--- config.mk ---
export PLATFORM = asap7
export DESIGN_NAME = pipe_ctrl_unit
export DESIGN_NICKNAME = d
export VERILOG_FILES = /design/src/rtl/pcu_pkg.sv /design/src/rtl/pcu_decode.sv /design/src/rtl/pipe_ctrl_unit.sv
export SDC_FILE = /design/constraint.sdc
export NUM_CORES = 1
export LEC_CHECK = 0
export BUFFER_PORTS_ARGS = -buffer_cell BUFx2_ASAP7_75t_R
export CAP_MARGIN = 30
export CORE_MARGIN = 1
export CORE_UTILIZATION = 55
export CORNER = WC
export DETAILED_ROUTE_END_ITERATION = 7
export PLACE_DENSITY = 0.81
export SYNTH_ARGS = -nofsm -noshare
export SYNTH_HDL_FRONTEND = slang
export SYNTH_SLANG_ARGS = --single-unit
--- constraint.sdc ---
# times in ps, capacitances in fF
create_clock -name clk -period 710 [get_ports clk]
set_input_delay 71 -clock clk [delete_from_list [all_inputs] [get_ports clk]]
set_output_delay 71 -clock clk [all_outputs]
set_load 3 [all_outputs]
--- src/rtl/pcu_pkg.sv ---
// pcu_pkg: shared definitions for the pipelined control unit.
//   - opcode / funct encodings decoded in ID
//   - ALU operation and write-back source encodings
//   - ctrl_t: the control bundle carried through ID/EX, EX/MEM and MEM/WB
//   - CTRL_NOP: the all-zero bubble
//   - is_r_funct(): the set of R-type funct codes this pipeline accepts
package pcu_pkg;

    localparam logic [5:0] OP_RTYPE    = 6'b000000;
    localparam logic [5:0] OP_LW       = 6'b100011;
    localparam logic [5:0] OP_SW       = 6'b101011;
    localparam logic [5:0] OP_ADDI     = 6'b001000;
    localparam logic [5:0] OP_ORI      = 6'b001101;
    localparam logic [5:0] OP_ANDI     = 6'b001100;
    localparam logic [5:0] OP_SLTI     = 6'b001010;
    localparam logic [5:0] OP_LUI      = 6'b001111;
    localparam logic [5:0] OP_BEQ      = 6'b000100;
    localparam logic [5:0] OP_BNE      = 6'b000101;
    localparam logic [5:0] OP_J        = 6'b000010;
    localparam logic [5:0] OP_JAL      = 6'b000011;
    localparam logic [5:0] OP_SPECIAL2 = 6'b011100;

    localparam logic [5:0] FN_JR  = 6'b001000;
    localparam logic [5:0] FN_MUL = 6'b000010;

    typedef enum logic [2:0] {
        ALU_ADD = 3'b000,
        ALU_SUB = 3'b001,
        ALU_R   = 3'b010,
        ALU_OR  = 3'b011,
        ALU_AND = 3'b100,
        ALU_SLT = 3'b101,
        ALU_LUI = 3'b110,
        ALU_MUL = 3'b111
    } aluop_e;

    typedef enum logic [1:0] {
        WB_ALU = 2'b00,
        WB_MEM = 2'b01,
        WB_PC8 = 2'b10
    } memtoreg_e;

    typedef struct packed {
        logic      alusrc;
        aluop_e    aluop;
        logic      branch;
        logic      bne;
        logic      jump;
        logic      jr;
        logic      mem_read;
        logic      mem_write;
        logic      regwrite;
        memtoreg_e memtoreg;
        logic [4:0] wreg;
    } ctrl_t;

    localparam ctrl_t CTRL_NOP = '0;

    // ALU-type R functs handled by the datapath (jr is decoded separately).
    function automatic logic is_r_funct(input logic [5:0] funct);
        case (funct)
            6'b000000, 6'b000010, 6'b000011,              // sll srl sra
            6'b100000, 6'b100001, 6'b100010, 6'b100011,   // add addu sub subu
            6'b100100, 6'b100101, 6'b100110, 6'b100111,   // and or xor nor
            6'b101010, 6'b101011:                         // slt sltu
                return 1'b1;
            default:
                return 1'b0;
        endcase
    endfunction

endpackage

--- src/rtl/pcu_decode.sv ---
// pcu_decode: purely combinational ID-stage decoder.
// Optional feature macro: PCU_MUL_EN (adds mul, opcode 011100 / funct 000010).
// Ports:
//   valid    in   IF/ID holds a real instruction (0 decodes as a bubble)
//   opcode   in   instruction [31:26]
//   funct    in   instruction [5:0]
//   rt, rd   in   candidate destination register indices
//   ctrl     out  decoded control bundle
//   illegal  out  valid instruction with undefined encoding
//   reads_rt out  instruction uses rt as a source (R-type, sw, beq, bne)
module pcu_decode
    import pcu_pkg::*;
#(
    parameter int RA_REG = 31
) (
    input  logic       valid,
    input  logic [5:0] opcode,
    input  logic [5:0] funct,
    input  logic [4:0] rt,
    input  logic [4:0] rd,
    output ctrl_t      ctrl,
    output logic       illegal,
    output logic       reads_rt
);

    always_comb begin
        // NOTE: every output gets a default first so no path leaves one unassigned (no latch).
        ctrl     = CTRL_NOP;
        illegal  = 1'b0;
        reads_rt = 1'b0;

        case (opcode)
            OP_RTYPE: begin
                reads_rt   = 1'b1;
                ctrl.aluop = ALU_R;
                if (funct == FN_JR) begin
                    ctrl.jr = 1'b1;
                end else if (is_r_funct(funct)) begin
                    ctrl.regwrite = 1'b1;
                    ctrl.wreg     = rd;
                end else begin
                    ctrl    = CTRL_NOP;
                    illegal = 1'b1;
                end
            end
            OP_LW: begin
                ctrl.alusrc   = 1'b1;
                ctrl.mem_read = 1'b1;
                ctrl.regwrite = 1'b1;
                ctrl.memtoreg = WB_MEM;
                ctrl.wreg     = rt;
            end
            OP_SW: begin
                reads_rt       = 1'b1;
                ctrl.alusrc    = 1'b1;
                ctrl.mem_write = 1'b1;
            end
            OP_ADDI, OP_ORI, OP_ANDI, OP_SLTI, OP_LUI: begin
                ctrl.alusrc   = 1'b1;
                ctrl.regwrite = 1'b1;
                ctrl.wreg     = rt;
                case (opcode)
                    OP_ORI:  ctrl.aluop = ALU_OR;
                    OP_ANDI: ctrl.aluop = ALU_AND;
                    OP_SLTI: ctrl.aluop = ALU_SLT;
                    OP_LUI:  ctrl.aluop = ALU_LUI;
                    default: ctrl.aluop = ALU_ADD;
                endcase
            end
            OP_BEQ: begin
                reads_rt    = 1'b1;
                ctrl.aluop  = ALU_SUB;
                ctrl.branch = 1'b1;
            end
            OP_BNE: begin
                reads_rt   = 1'b1;
                ctrl.aluop = ALU_SUB;
                ctrl.bne   = 1'b1;
            end
            OP_J: begin
                ctrl.jump = 1'b1;
            end
            OP_JAL: begin
                ctrl.jump     = 1'b1;
                ctrl.regwrite = 1'b1;
                ctrl.memtoreg = WB_PC8;
                ctrl.wreg     = 5'(RA_REG);
            end
`ifdef PCU_MUL_EN
            OP_SPECIAL2: begin
                if (funct == FN_MUL) begin
                    ctrl.aluop    = ALU_MUL;
                    ctrl.regwrite = 1'b1;
                    ctrl.wreg     = rd;
                end else begin
                    illegal = 1'b1;
                end
            end
`endif
            default: begin
                illegal = 1'b1;
            end
        endcase

        // Writes to r0 are discarded at decode so later stages never see them.
        if (ctrl.wreg == 5'd0) begin
            ctrl.regwrite = 1'b0;
        end

        if (!valid) begin
            ctrl     = CTRL_NOP;
            illegal  = 1'b0;
            reads_rt = 1'b0;
        end
    end

endmodule

--- src/rtl/pipe_ctrl_unit.sv ---
// pipe_ctrl_unit: pipelined main control. Decodes the IF/ID instruction into a
// ctrl_t bundle and carries it through ID/EX, EX/MEM and MEM/WB; detects
// load-use hazards and inserts bubbles on stall or flush.
// Optional feature macro: PCU_MUL_EN (multi-cycle mul holding EX for MUL_LAT cycles).
// Ports:
//   clk, reset             clock, synchronous active-high reset
//   id_valid/opcode/funct  IF/ID instruction fields
//   id_rs/id_rt/id_rd      register indices of the ID instruction
//   ex_flush               kill the ID instruction (branch/jump resolved in EX)
//   stall                  hold PC and IF/ID this cycle
//   illegal                ID holds a valid undefined encoding (combinational)
//   ex_*                   EX-stage controls (ID/EX register)
//   mem_read/mem_write     MEM-stage controls (EX/MEM register)
//   wb_*                   WB-stage controls (MEM/WB register)
module pipe_ctrl_unit
    import pcu_pkg::*;
#(
    parameter int ALUOP_W = 3,
    parameter int MUL_LAT = 4,
    parameter int RA_REG  = 31
) (
    input  logic               clk,
    input  logic               reset,
    input  logic               id_valid,
    input  logic [5:0]         id_opcode,
    input  logic [5:0]         id_funct,
    input  logic [4:0]         id_rs,
    input  logic [4:0]         id_rt,
    input  logic [4:0]         id_rd,
    input  logic               ex_flush,
    output logic               stall,
    output logic               illegal,
    output logic               ex_alusrc,
    output logic [ALUOP_W-1:0] ex_aluop,
    output logic               ex_branch,
    output logic               ex_bne,
    output logic               ex_jump,
    output logic               ex_jr,
    output logic               ex_mul_busy,
    output logic               mem_read,
    output logic               mem_write,
    output logic               wb_regwrite,
    output logic [1:0]         wb_memtoreg,
    output logic [4:0]         wb_wreg
);

    ctrl_t id_ctrl;
    logic  id_reads_rt;
    ctrl_t idex_q,  idex_d;
    ctrl_t exmem_q, exmem_d;
    ctrl_t memwb_q, memwb_d;
    logic  load_use;
    logic  mul_busy;

    pcu_decode #(.RA_REG(RA_REG)) u_decode (
        .valid    (id_valid),
        .opcode   (id_opcode),
        .funct    (id_funct),
        .rt       (id_rt),
        .rd       (id_rd),
        .ctrl     (id_ctrl),
        .illegal  (illegal),
        .reads_rt (id_reads_rt)
    );

    // A load in EX whose result is needed by the ID instruction.
    assign load_use = id_valid && idex_q.mem_read && (idex_q.wreg != 5'd0) &&
                      ((idex_q.wreg == id_rs) || (id_reads_rt && (idex_q.wreg == id_rt)));

    // Flush overrides a load-use stall; a busy mul always stalls.
    assign stall = (load_use && !ex_flush) || mul_busy;

`ifdef PCU_MUL_EN
    logic [3:0] mul_cnt_q, mul_cnt_d;

    assign mul_busy = (mul_cnt_q != 4'd0);

    always_comb begin
        mul_cnt_d = mul_cnt_q;
        if (mul_busy) begin
            mul_cnt_d = mul_cnt_q - 4'd1;
        end else if (!ex_flush && !load_use && (id_ctrl.aluop == ALU_MUL)) begin
            // The mul is entering EX now; it stays there MUL_LAT cycles in total.
            mul_cnt_d = 4'(MUL_LAT - 1);
        end
    end

    always_ff @(posedge clk) begin
        if (reset) begin
            mul_cnt_q <= 4'd0;
        end else begin
            mul_cnt_q <= mul_cnt_d;
        end
    end
`else
    assign mul_busy = 1'b0;
`endif

    always_comb begin
        if (mul_busy) begin
            idex_d = idex_q;
        end else if (ex_flush || load_use) begin
            idex_d = CTRL_NOP;
        end else begin
            idex_d = id_ctrl;
        end
        exmem_d = mul_busy ? CTRL_NOP : idex_q;
        memwb_d = exmem_q;
    end

    always_ff @(posedge clk) begin
        // NOTE: non-blocking assignments so every stage samples the previous stage's old value.
        if (reset) begin
            idex_q  <= CTRL_NOP;
            exmem_q <= CTRL_NOP;
            memwb_q <= CTRL_NOP;
        end else begin
            idex_q  <= idex_d;
            exmem_q <= exmem_d;
            memwb_q <= memwb_d;
        end
    end

    assign ex_alusrc   = idex_q.alusrc;
    assign ex_aluop    = ALUOP_W'(idex_q.aluop);
    assign ex_branch   = idex_q.branch;
    assign ex_bne      = idex_q.bne;
    assign ex_jump     = idex_q.jump;
    assign ex_jr       = idex_q.jr;
    assign ex_mul_busy = mul_busy;
    assign mem_read    = exmem_q.mem_read;
    assign mem_write   = exmem_q.mem_write;
    assign wb_regwrite = memwb_q.regwrite;
    assign wb_memtoreg = memwb_q.memtoreg;
    assign wb_wreg     = memwb_q.wreg;

endmodule

; ---- Word level (Yosys, flattened, before mapping)
; Memory sizes are Yosys's and may differ from the RTL's.
; Index checks and enable logic that the tools add are counted.
[classes]
eq_ne = 14
mux = 25
bitwise = 2
reduce_logical = 22
[op_table]
columns = operator, count
row1 = $eq 6x4->1 const B, 6
row2 = $pmux 1 s2, 8
row3 = $pmux 5 s3, 1
row4 = $reduce_or 7->1, 2
row5 = $eq 6x2->1 const B, 2
row6 = $eq 6x3->1 const B, 2
row7 = $eq 6x6->1 const B, 2
row8 = $pmux 3 s4, 1
row9 = $reduce_or 4->1, 3
row10 = $reduce_or 11->1, 1
row11 = $eq 5x5->1, 2
row12 = $mux 10, 1
row13 = $mux 1, 9
row14 = $pmux 3 s3, 1
row15 = $mux 8, 1
row16 = $mux 7, 1
row17 = $logic_not 6->1, 1
row18 = $pmux 2 s3, 1
row19 = $reduce_or 6->1, 1
row20 = $logic_and 1x1->1, 5
row21 = $logic_not 5->1, 1
row22 = $mux 5, 1
row23 = $reduce_bool 5->1, 1
row24 = $reduce_or 5->1, 1
row25 = 5 further kinds, 8
[word_totals]
register_bits = 36
romBits = 64
wordCells = 83
mem_count = 1
[memory_table]
columns = memory, depth, width, rd, rd_ports_with_merged_regs, wr, line
row1 = (name not given), 64, 1, 1, 0, 0, pcu_pkg.sv:61  ; case (funct)

; ---- Longest topological paths before layout
; Gate-level depths: netlist of the first run.
[depth]
word_depth = 9
mapped_depth = 8
ltp_nobuf = 6

; ---- By module
; A second synthesis of the first run with hierarchy kept.
[hier_totals]
hier_cells = 229
area_unflattened_um2 = 29.320
[by_module_without_submodules]
columns = module, n_inst, cells_each, area_each_um2, seq_area_each_um2
row1 = pipe_ctrl_unit, 1, 138, 20.427, 10.498
row2 = pcu_decode, 1, 91, 8.894, 0.000

; ---- Worst setup path after synthesis of the first run
; OpenSTA, ideal clock, no wires.
[synth_path]
path_type = in2out
startpoint = input id_opcode[0]
endpoint = output illegal
arrival_time_ps = 336.7
t_required_ps = 639.0
path_slack_ps = 302.3
cell_stages = 6
cell_sequence = BUFx2 -> AND5x1 -> AO32x1 -> OR4x1 -> OR3x1 -> INVx1
[synth_between]
elab_chain_cells = 4
elab_cells_between_ends = 15
classes_between = 11 x eq/ne / 2 x mux / 2 x reduce/logical
[synth_lines]
columns = item, line
row1 = "start, declared", pipe_ctrl_unit.sv:25  ; input logic [5:0] id_opcode,
row2 = $eq 6x2->1 (tied with other cells), pcu_decode.sv:32  ; case (opcode)
row3 = $reduce_or 11->1 (no source line), -
row4 = $pmux 1 s2 (*), pcu_decode.sv:32
row5 = $mux 1 (*), pcu_decode.sv:110  ; if (!valid) begin
row6 = "end, declared", pipe_ctrl_unit.sv:32  ; output logic illegal,
; Mark *: on every way between the ends. The rest lies on a longest branch, timed or not.

; ---- Worst setup path in the final report of the first run
[layout_path]
startpoint = register idex_q[0] (netlist name)
endpoint = output stall
[layout_between]
elab_chain_cells = 5
elab_cells_between_ends = 8
classes_between = 2 x eq/ne / 6 x reduce/logical
[layout_lines]
columns = item, line
row1 = "start, declared", pipe_ctrl_unit.sv:49  ; ctrl_t idex_q, idex_d;
row2 = "start signal, assigned", pipe_ctrl_unit.sv:118  ; idex_q <= idex_d;
row3 = $eq 5x5->1, pipe_ctrl_unit.sv:68  ; ((idex_q.wreg == id_rs) || (id_reads_rt && (idex_q.wreg == id_rt)));
row4 = $logic_and 1x1->1, pipe_ctrl_unit.sv:68
row5 = $logic_or 1x1->1, pipe_ctrl_unit.sv:68
row6 = $logic_and 1x1->1 (*), pipe_ctrl_unit.sv:67  ; assign load_use = id_valid && idex_q.mem_read && (idex_q.wreg != 5'd0) &&
row7 = $logic_and 1x1->1 (*), pipe_ctrl_unit.sv:71  ; assign stall = (load_use && !ex_flush) || mul_busy;
row8 = "end, declared", pipe_ctrl_unit.sv:31  ; output logic stall,
; Marks and branches as above.

==> results.md, run 1 <==
| Metric | This run |
|---|---|
| Post-synth net total | 210 |
| Start point of the critical path | idex_q[0]$_SDFF_PP0_ |
| Top Usage Layer GRT | M2 |
| Syn. warnings | 1 |
| M4 Use GR | 2.907% |
| Cell row count | 24 |
| Number of top-level pins | 52 |
| All-Layer GR Usage | 6.523% |
| Horiz. Die Dim | 8.587 microns |
| Root Buffer | BUFx2 |
| Worst clock skew | 8.259 ps |
| Share of the core filled with cells | 67.91% |
| Total global routing overflow | 0 |
| Hold Fails Final Rpt | 0 |
| Global Route M2 Usage | 13.54% |
| Power density cells | 3299 nW/um^2 |
| Avg Inst Size Synth | 0.1333 sq um |
| Routed length per placed instance | 1.359 microns |
| Share of the clock period used by the worst path after layout | 72.84% |
| Area of the mapped netlist | 23.87 sq um |
| Xor and xnor area share after synthesis | 6.720% |
| Post-DP Area | 27.67 sq um |
| Number of diodes added for antenna fixing | 0 |
| Arrival time of the worst setup path | 446 ps |
| Post-synthesis cell type count | 26 |
| Critical Path RT | 639 ps |
| Endpoints failing setup | 0 |
| Number of nets with antenna violations after detailed routing | 0 |
| Dominant combinational cell family by area after synthesis | simple AND/OR/NAND/NOR gates |
| Rel. slew slack | 52.35% |
| Setup Buffers After CTS | 0 |
| Die Area | 73.74 sq um |
| Adder and majority cell fraction of the synthesized area | 0% |
| M3 GRT Util | 11.81% |
| Net total in the final layout | 255 |
| Unrepaired setup endpoints after global routing | no |
| Detailed-placement wirelength estimate | 302 microns |
| Number of slew-limit violations in the final report | 0 |
| Number of cells on the worst reg-to-reg path | 6 |
| Synthesized-area fraction occupied by and/or/nand/nor cells | 27.79% |
| Yosys top cell by area | DFFHQNx1 |
| Vias | 1561 |
| Initial Util | 56.37% |
| Commonest cells after routing, fill and taps aside | 55 x BUFx2, 36 x DFFHQNx1, 28 x INVx1 |
| Sequential element share of the synthesized area | 43.98% |
| Final critical delay including setup and external delays | 517.1 ps |
| Dominant cells by area after synthesis | DFFHQNx1 44%, NOR2x1 7.7%, XOR2x2 6.7%, INVx1 5.1%, AND2x2 4.0% |
| First-pass GRT wire length | 627 microns |
| Post-Syn Instances | 179 |
| Total iterations of the first detailed-routing run | 3 |
| Maximum clock rate | 1.934 GHz |
| Die Span Y | 8.587 microns |
| TritonCTS clock tree | built |
| Count of cells along the worst hold path | 2 |
| CTS sink cnt | 36 |
| Number of buffers inserted by port buffering | 50 |
| Fraction of the mapped netlist area in compound gates | 10.63% |
| Post-CTS clock slew at the launch and capture registers of the worst setup and hold paths | 53 ps |
| Number of buffers on the longest clock path | 2 |
| TritonCTS buffer count | 5 |
| Worst-Margin Slew | 152.5 ps |
| Post-route standard cell area excluding fillers | 28.75 sq um |
| Share of cells above drive strength 1 | 41.78% |
| H-tree lvl count | 2 |
| Maximum net fanout on the critical path | 4 |
| Path class of the lowest-slack min-delay path | input port to flop |
| Result of the run | finished, final reports clean |
| Number of storage elements in the synthesis netlist | 36 |
| Pleak | 348.1 nW |
| Area share of the largest cell type after synthesis | 43.98% |
| Startpoint class of the critical path | flop |
| Number of hold buffers added after CTS | 0 |
| Drt initial violations | 40 |
| Worst-Skew Late Latency | 77 ps |
| Number of remaining DRC errors | 0 |
| Max-cap violation count | 0 |
| Startpoint of the worst-slack reg-to-reg timing path | idex_q[1]$_SDFF_PP0_ |
| DR vias/cell | 5.718 |
| Fin Setup TNS | 0 ps |
| Core area | 42.34 sq um |
| Pin count of the biggest net entering global routing | 20 |
| Category of the most critical setup path | flop to output port |
| Minimum hold slack | 34.90 ps |
| Worst path setup slack after routing | 192.9 ps |
| Most frequent standard cell in the layout excluding fill and tap cells | BUFx2 |
| Worst hold path startpoint | id_opcode[3] |
| Post-Route WL | 371 microns |
| Resized Gates After CTS | 0 |
| Number of global-route vias before repair | 1536 |
| Peak ir drop on the vdd network | 0.001044 V |
| Crit path capture type | output port |
| Signed area change from the synthesized netlist to the final layout | 20.47% |
| Final estimated routing congestion in global placement | 0.5084 |
| Worst slack, placed | 244.8 ps |
-- final cells by class --
class                      instances  area (sq um)
timing repair buffer              50         3.645
inverter                          29         1.312
clock inverter                     1       0.07290
sequential                        36         10.50
clock buffer                       7         1.006
fill                             227         13.59
tie                                1       0.04374
tap                               48         1.400
multi-input combinational        101         10.77
-- cells by family after synthesis --
group | count (synthesis)
buffers and inverters | 41
xor gates and xnor gates | 10
other | 1
AOI/OAI and AO/OA | 23
DFF | 36
and+or+nand+nor | 68
-- critical path, stage by stage (launching register included) --
cell and delay (ps):
DFFHQNx1 111, XOR2x2 60, AND4x1 44, OA211x2 39, OA21x2 37, AND3x1 39
BUFx2 37
-- routing by layer --
metal  vias to the layer above  wire [microns]
M5                           0              24
M4                          25              31
M3                          87             168
M7                           -               0
M1                         679               -
M6                           0               0
M2                         770             147
-- final timing paths --
path              slack (ps)                     end
setup reg to reg         277       ex_bne$_SDFF_PP0_
hold / removal            35  ex_aluop[2]$_SDFF_PP0_
setup / recovery         193                   stall
hold reg to reg           65   exmem_q[7]$_SDFF_PP0_
-- synthesized netlist by cell type (all sizes together) --
cell type,n
NAND2,3
BUF,12
AOI21,2
AND3,5
OR2,1
OR5,3
AND5,5
XOR2,10
AND2,11
TIELO,1
AND4,7
OR3,6
AO221,2
DFFHQN,36
OA211,4
OAI21,1
NOR2,23
OA21,6
AO32,4
OR4,4
AO21,4
INV,29
-- report_power, final --
group          internal [mW]  switching, mW  total [mW]
clock network         0.0218         0.0156      0.0373
logic                0.00472        0.00522      0.0102
registers             0.0471       0.000109      0.0473
-- flip-flops by register name, indices dropped and copies added, names as in the netlist --
name and cells:
idex_q 10, exmem_q 8, wb_wreg 5, ex_aluop 3
wb_memtoreg 2, ex_alusrc 1, ex_bne 1, ex_branch 1
ex_jr 1, ex_jump 1, mem_read 1, mem_write 1
wb_regwrite 1
-- through the flow --
step / power [mW] / cells
2_1_floorplan: 0.05670 / 179
3_3_place_gp: 0.05951 / 265
3_5_place_dp: 0.05956 / 265
4_1_cts: 0.09521 / 273
5_1_grt: 0.09688 / 273
6_report: 0.09485 / 273
(Power assumes the default switching activity.)
==> run 2, diff against run 1 <==
- ABC_AREA: not set -> 1
- CORE_UTILIZATION: 55 -> 53
- PLACE_DENSITY: 0.81 -> 0.77
- clock period: 710 -> 510 ps (I/O delays scaled with it)
==> run 2 against run 1 <==
  * Total power rose by 22%
  * Synthesized cell count up 11%
  * Routed wire length down 0.27%
  * Worst hold slack worse by 13 ps
  * Cell count grew 8.8%
  * Sequential power increased by 39%
  * Global-route usage shrank 0.20 points
  * Setup slack lost 130 ps
  * Sequential cell count unchanged
  * Final area increased by 7.5%
  * Utilization shrank 2.2 points
  * First-iteration DRC count fell by 60%
==> results.md, run 2 <==
| Metric | This run |
|---|---|
| Result of the run | finished, final reports clean |
| Share of the clock period used by the worst path after layout | 87.46% |
| Sw Ratio | 23.58% |
| Root Buffer | BUFx2 |
| Max-cap violation count | 0 |
| Share of the core filled with cells | 65.74% |
| Maximum net fanout on the critical path | 4 |
| Number of remaining DRC errors | 0 |
| Crit path capture type | output port |
| Routed length per placed instance | 1.246 microns |
| Final cell count without fillers | 297 |
| R2R Setup Slk | 91 ps |
| Post-CTS clock slew at the launch and capture registers of the worst setup and hold paths | 46 ps |
| Startpoint class of the critical path | flop |
| Post-DP Area | 30.27 sq um |
| Internal portion of total power | 0.08788 mW |
| Horiz. Die Dim | 8.997 microns |
| Maximum clock rate | 2.242 GHz |
| Worst path slowest cell | DFFHQNx1 |
| Hold Fails Final Rpt | 0 |
| Power spent charging and discharging nets | 0.02723 mW |
| Pleak | 357.8 nW |
| Area of the mapped netlist | 25.95 sq um |
| Category of the most critical setup path | flop to output port |
| Final estimated routing congestion in global placement | 0.5012 |
| Number of hold buffers added after CTS | 0 |
| Vias | 1558 |
| Worst min-delay path endpoint | idex_q[6]$_SDFF_PP0_ |
| Number of storage elements in the synthesis netlist | 36 |
| Dominant cells by area after synthesis | DFFHQNx1 40%, NOR2x1 11%, NAND2x1 5.4%, XNOR2x2 4.9%, INVx1 4.7% |
| Initial Util | 55.19% |
| Syn. warnings | 1 |
| Post-Syn Instances | 199 |
| Commonest cells after routing, fill and taps aside | 56 x BUFx2, 36 x DFFHQNx1, 33 x NOR2x1 |
| Worst-Margin Slew | 168.8 ps |
| Total global routing overflow | 0 |
| Endpoints failing setup | 0 |
| Die Area | 80.95 sq um |
| Total iterations of the first detailed-routing run | 3 |
| Startpoint of the worst-slack reg-to-reg timing path | idex_q[1]$_SDFF_PP0_ |
| Most instantiated cells after synthesis | 36 x DFFHQNx1, 33 x NOR2x1, 28 x INVx1 |
| Proportion of synthesized flip-flops having asynchronous set or reset | 0% |
| Count of cells along the worst hold path | 2 |
| Area share of the largest cell type after synthesis | 40.45% |
| Avg Inst Size Synth | 0.1304 sq um |
| Power density cells | 3736 nW/um^2 |
| Share of cells above drive strength 1 | 35.63% |
| Most frequent standard cell in the layout excluding fill and tap cells | BUFx2 |
| Pin count of the biggest net entering global routing | 20 |
| Yosys top cell by area | DFFHQNx1 |
| Core area | 47.02 sq um |
| Sequential element share of the synthesized area | 40.45% |
| Signed area change from the synthesized netlist to the final layout | 19.10% |
| Die Span Y | 8.997 microns |
| Delay of the slowest cell on the worst path | 108 ps |
| Worst hold path startpoint | id_opcode[0] |
| Detailed-placement wirelength estimate | 326.2 microns |
| Arrival time of the worst setup path | 395 ps |
| Worst clock skew | 6.608 ps |
| Rel. slew slack | 47.24% |
| Number of nets with antenna violations after detailed routing | 0 |
| Post-Route WL | 370 microns |
| Portion of total power attributed to the clock network | 29.6% |
| Resized Gates After CTS | 0 |
| Critical Path, Cell by Cell | XNOR2x2 > NOR2x1 > NAND3x1 > OAI21x1 > AND3x1 > BUFx2 |
| Fin Setup TNS | 0 ps |
| Drt initial violations | 16 |
| Post-route standard cell area excluding fillers | 30.91 sq um |
| Post-synthesis cell type count | 30 |
| Peak ir drop on the vdd network | 0.001003 V |
| Sequential power share | 57.0% |
| Setup Buffers After CTS | 0 |
| Reg-to-reg endpoint | ex_aluop[2]$_SDFF_PP0_ |
| Cell row count | 25 |
| Final Power | 0.1155 mW |
| Post-synth net total | 230 |
| Number of top-level pins | 52 |
| Net total in the final layout | 278 |
| Number of cells on the worst reg-to-reg path | 7 |
| Biggest register | idex_q |
| Gate power share | 13.3% |
| Unrepaired setup endpoints after global routing | no |
| DR vias/cell | 5.246 |
| First-pass GRT wire length | 633 microns |
| Number of buffers on the longest clock path | 2 |
| Post-placement cell count | 290 |
| Most frequently used flop master after synthesis | DFFHQNx1 |
| Path class of the lowest-slack min-delay path | input port to flop |
| Most common cell in the synthesized netlist | DFFHQNx1 |
| All-Layer GR Usage | 6.321% |
| Max reg flops | 10 |
| Number of global-route vias before repair | 1554 |
| TritonCTS clock tree | built |
| Number of diodes added for antenna fixing | 0 |
| Worst-Skew Late Latency | 74 ps |
| Number of slew-limit violations in the final report | 0 |
| H-tree lvl count | 2 |
| CTS sink cnt | 36 |
| Final critical delay including setup and external delays | 446.0 ps |
| Number of buffers inserted by port buffering | 50 |
| TritonCTS buffer count | 5 |
| Critical Path RT | 459 ps |
==> run 2: worst max path at each step <==
stage / start / to / slack [ps] / cells after the start
global route: idex_q[1]$_SDFF_PP0_ / stall / 44 / 6
detailed placement: id_opcode[5] / ex_aluop[2]$_SDFF_PP0_ / 87 / 9
global placement: id_opcode[3] / ex_aluop[2]$_SDFF_PP0_ / 95 / 9
CTS: idex_q[1]$_SDFF_PP0_ / stall / 61 / 6
finish: idex_q[3]$_SDFF_PP0_ / stall / 64 / 6
floorplan: idex_q[1]$_SDFF_PP0_ / ex_alusrc$_SDFF_PP0_ / 141 / 7
==> run 2: critical path, delay by kind of cell, from the launching register on <==
family                    cells  cell delay, ps
AOI/OAI and AO/OA             1              26
xor gates and xnor gates      1              68
buffers and inverters         1              37
DFF                           1             108
and+or+nand+nor               3              83
==> run 2: cell families (layout without fill, tap and decap cells) <==
kind of cell,count (synthesis),in the layout,share of synthesized area (%)
simple gates,94,94,36.46
buf+inv,40,88,8.483
flops,36,36,40.45
compound gates,18,18,8.258
xor+xnor,10,10,6.180
other cells,1,1,0.1685
==> run 2: area by class of cell <==
cell class | instances | area, sq um
clock buffers | 7 | 0.6415
fillers | 262 | 16.11
inverters | 31 | 1.414
multi-input cells | 122 | 13.21
flip-flops and latches | 36 | 10.50
well taps | 50 | 1.458
tie cells | 1 | 0.04374
repair buffers | 50 | 3.645
==> run 2: stage by stage <==
| step | hold slack, ps | worst slack [ps] |
|---|---|---|
| 6_report | 21.56 | 63.95 |
| 2_1_floorplan | 71.70 | 141.3 |
| 3_5_place_dp | 72.13 | 87.27 |
| 4_1_cts | 17.50 | 60.93 |
| 3_3_place_gp | 71.62 | 95.33 |
| 5_1_grt | 13.40 | 44.02 |
==> run 2: power by group through the flow <==
stage | clock (mW) | combinational, mW | sequential, mW
global route | 0.0373 | 0.0161 | 0.0658
floorplan | 0 | 0.0109 | 0.0687
global placement | 0 | 0.0154 | 0.0687
detailed placement | 0 | 0.0155 | 0.0687
CTS | 0.0351 | 0.0155 | 0.0659
finish | 0.0342 | 0.0154 | 0.0659
==> run 2: per-layer routing <==
| metal | routed length (microns) | up-vias | global-route usage [%] |
|---|---|---|---|
| M1 | - | 705 | - |
| M2 | 133 | 756 | 11.61 |
| M3 | 172 | 73 | 12.28 |
| M4 | 41 | 24 | 3.725 |
| M5 | 22 | 0 | 3.516 |
| M6 | 0 | 0 | 0 |
| M7 | 0 | - | 0 |
==> run 3, diff against run 2 <==
- ABC_AREA: 1 -> 0
- PLACE_DENSITY: 0.77 -> 0.78
==> run 3 against run 2 <==
  * Non-clock buffer count increased by 5
  * Critical endpoint unchanged
  * Utilization increased by 1.5 points
  * Setup slack got worse by 47 ps
  * Sequential share of layout area increased by 2.3 points
  * Final area decreased by 6.4%
==> results.md, run 3 (same netlist as run 1, synthesis figures left out) <==
| Metric | This run |
|---|---|
| Total global routing overflow | 0 |
| TritonCTS clock tree | built |
| Number of top-level pins | 52 |
| Final Power | 0.1239 mW |
| Post-CTS clock slew at the launch and capture registers of the worst setup and hold paths | 49 ps |
| First-pass GRT wire length | 672 microns |
| M4 routed WL | 47 microns |
| Startpoint class of the critical path | flop |
| All-Layer GR Usage | 6.915% |
| Routed length on M3 | 188 microns |
| Net total in the final layout | 260 |
| Largest delay contributor family on the critical path | flip-flops |
| Horiz. Die Dim | 8.710 microns |
| Max reg flops | 10 |
| Max-cap violation count | 0 |
| Commonest cells after routing, fill and taps aside | 59 x BUFx2, 36 x DFFHQNx1, 28 x INVx1 |
| Maximum clock rate | 2.027 GHz |
| Biggest register | idex_q |
| Share of the clock period used by the worst path after layout | 96.75% |
| Total iterations of the first detailed-routing run | 3 |
| Worst path slowest cell | DFFHQNx1 |
| Worst clock skew | 7.135 ps |
| Final critical delay including setup and external delays | 493.4 ps |
| Fin Setup TNS | 0 ps |
| Worst-Margin Slew | 146.9 ps |
| Most frequent standard cell in the layout excluding fill and tap cells | BUFx2 |
| Hold Fails Final Rpt | 0 |
| Die Area | 75.86 sq um |
| Endpoints failing setup | 0 |
| Signed area change from the synthesized netlist to the final layout | 21.26% |
| Detailed-placement wirelength estimate | 332.5 microns |
| Number of remaining DRC errors | 0 |
| Number of nets with antenna violations after detailed routing | 0 |
| Path class of the lowest-slack min-delay path | input port to flop |
| M3 GRT Util | 13.43% |
| Arrival time of the worst setup path | 442 ps |
| TritonCTS buffer count | 5 |
| M4 Use GR | 3.890% |
| Sum of routed wire segments on M2 | 136 microns |
| Number of buffers on the longest clock path | 2 |
| Crit path capture type | output port |
| Drt initial violations | 22 |
| Worst-Skew Late Latency | 75 ps |
| Critical Path RT | 459 ps |
| Power spent charging and discharging nets | 0.02775 mW |
| Internal portion of total power | 0.09575 mW |
| Pleak | 351.1 nW |
| H-tree lvl count | 2 |
| Combined buffer and inverter count along the critical path | 1 |
| Result of the run | finished, final reports clean |
| Sequential power share | 53.2% |
| CTS sink cnt | 36 |
| Number of diodes added for antenna fixing | 0 |
| Die Span Y | 8.710 microns |
| Critical Path, Cell by Cell | XOR2x2 > AND4x1 > OA211x2 > OA21x2 > AND3x1 > BUFx2 |
| Portion of total power attributed to the clock network | 35.3% |
| Number of buffers inserted by port buffering | 50 |
| Pin count of the biggest net entering global routing | 19 |
| Number of slew-limit violations in the final report | 0 |
| Cell row count | 24 |
| DR vias/cell | 5.820 |
| Peak ir drop on the vdd network | 0.001019 V |
| Share of cells above drive strength 1 | 43.04% |
| Gate power share | 11.6% |
| Fill count | 242 |
| Core area | 43.04 sq um |
| Sw Ratio | 22.41% |
| Global Route M2 Usage | 12.59% |
| Category of the most critical setup path | flop to output port |
| Vias | 1618 |
| Routed length per placed instance | 1.432 microns |
| Power density cells | 4279 nW/um^2 |
| Unrepaired setup endpoints after global routing | no |
| Initial Util | 55.45% |
| Top Usage Layer GRT | M3 |
| Final estimated routing congestion in global placement | 0.4887 |
| Root Buffer | BUFx2 |
| Number of hold buffers added after CTS | 0 |
| Delay of the slowest cell on the worst path | 110 ps |
| Maximum net fanout on the critical path | 4 |
| Number of global-route vias before repair | 1555 |
| Rel. slew slack | 54.08% |
| Post-Route WL | 398 microns |
[run 3: power by group through the flow]
stage / logic (mW) / registers (mW) / clock network (mW)
floorplan: 0.0101 / 0.0688 / 0
global placement: 0.0138 / 0.0688 / 0
detailed placement: 0.0142 / 0.0688 / 0
CTS: 0.0142 / 0.0659 / 0.0443
global route: 0.0150 / 0.0658 / 0.0461
finish: 0.0143 / 0.0659 / 0.0437
[run 3: final timing paths]
kind                          from                     end  slack, ps  cells past startpoint
max           idex_q[4]$_SDFF_PP0_                   stall         17                      6
min                   id_opcode[3]  ex_aluop[2]$_SDFF_PP0_         18                      2
max reg2reg   idex_q[1]$_SDFF_PP0_       ex_bne$_SDFF_PP0_         80                      6
min reg2reg  exmem_q[4]$_SDFF_PP0_   wb_wreg[4]$_SDFF_PP0_         67                      1
[run 3: routing by layer]
| metal | part of all wire, % | vias up |
|---|---|---|
| M5 | 6.5 | 0 |
| M7 | 0 | - |
| M1 | - | 689 |
| M3 | 47 | 111 |
| M4 | 12 | 24 |
| M6 | 0 | 0 |
| M2 | 34 | 794 |
[run 3: repair_timing]
action	CTS	global route
endpoints found under the setup margin	0	1
resized for setup	0	0
setup buffers	0	4
[run 3: layout make-up]
| type | count | area (sq um) | share of cell area (%) |
|---|---|---|---|
| flip-flops and latches | 36 | 10.50 | 36.27 |
| multi-input cells | 101 | 10.77 | 37.23 |
| well taps | 48 | 1.400 | 4.836 |
| clock buffers | 8 | 0.8894 | 3.073 |
| tie cells | 1 | 0.04374 | 0.1511 |
| inverters | 29 | 1.312 | 4.534 |
| repair buffers | 55 | 4.024 | 13.90 |
[run 3: metrics by stage]
stage | cell area [sq um] | hold slack (ps) | util [%] | std cells | worst slack, ps
6_report | 28.94 | 17.58 | 67.24 | 278 | 16.59
5_1_grt | 28.94 | 11.43 | 67.24 | 278 | 1.762
4_1_cts | 28.64 | 13.84 | 66.53 | 274 | 9.736
3_5_place_dp | 27.75 | 72.08 | 64.46 | 266 | 79.15
3_3_place_gp | 27.75 | 71.61 | 64.46 | 266 | 87.87
2_1_floorplan | 23.87 | 69.03 | - | 179 | 115.4
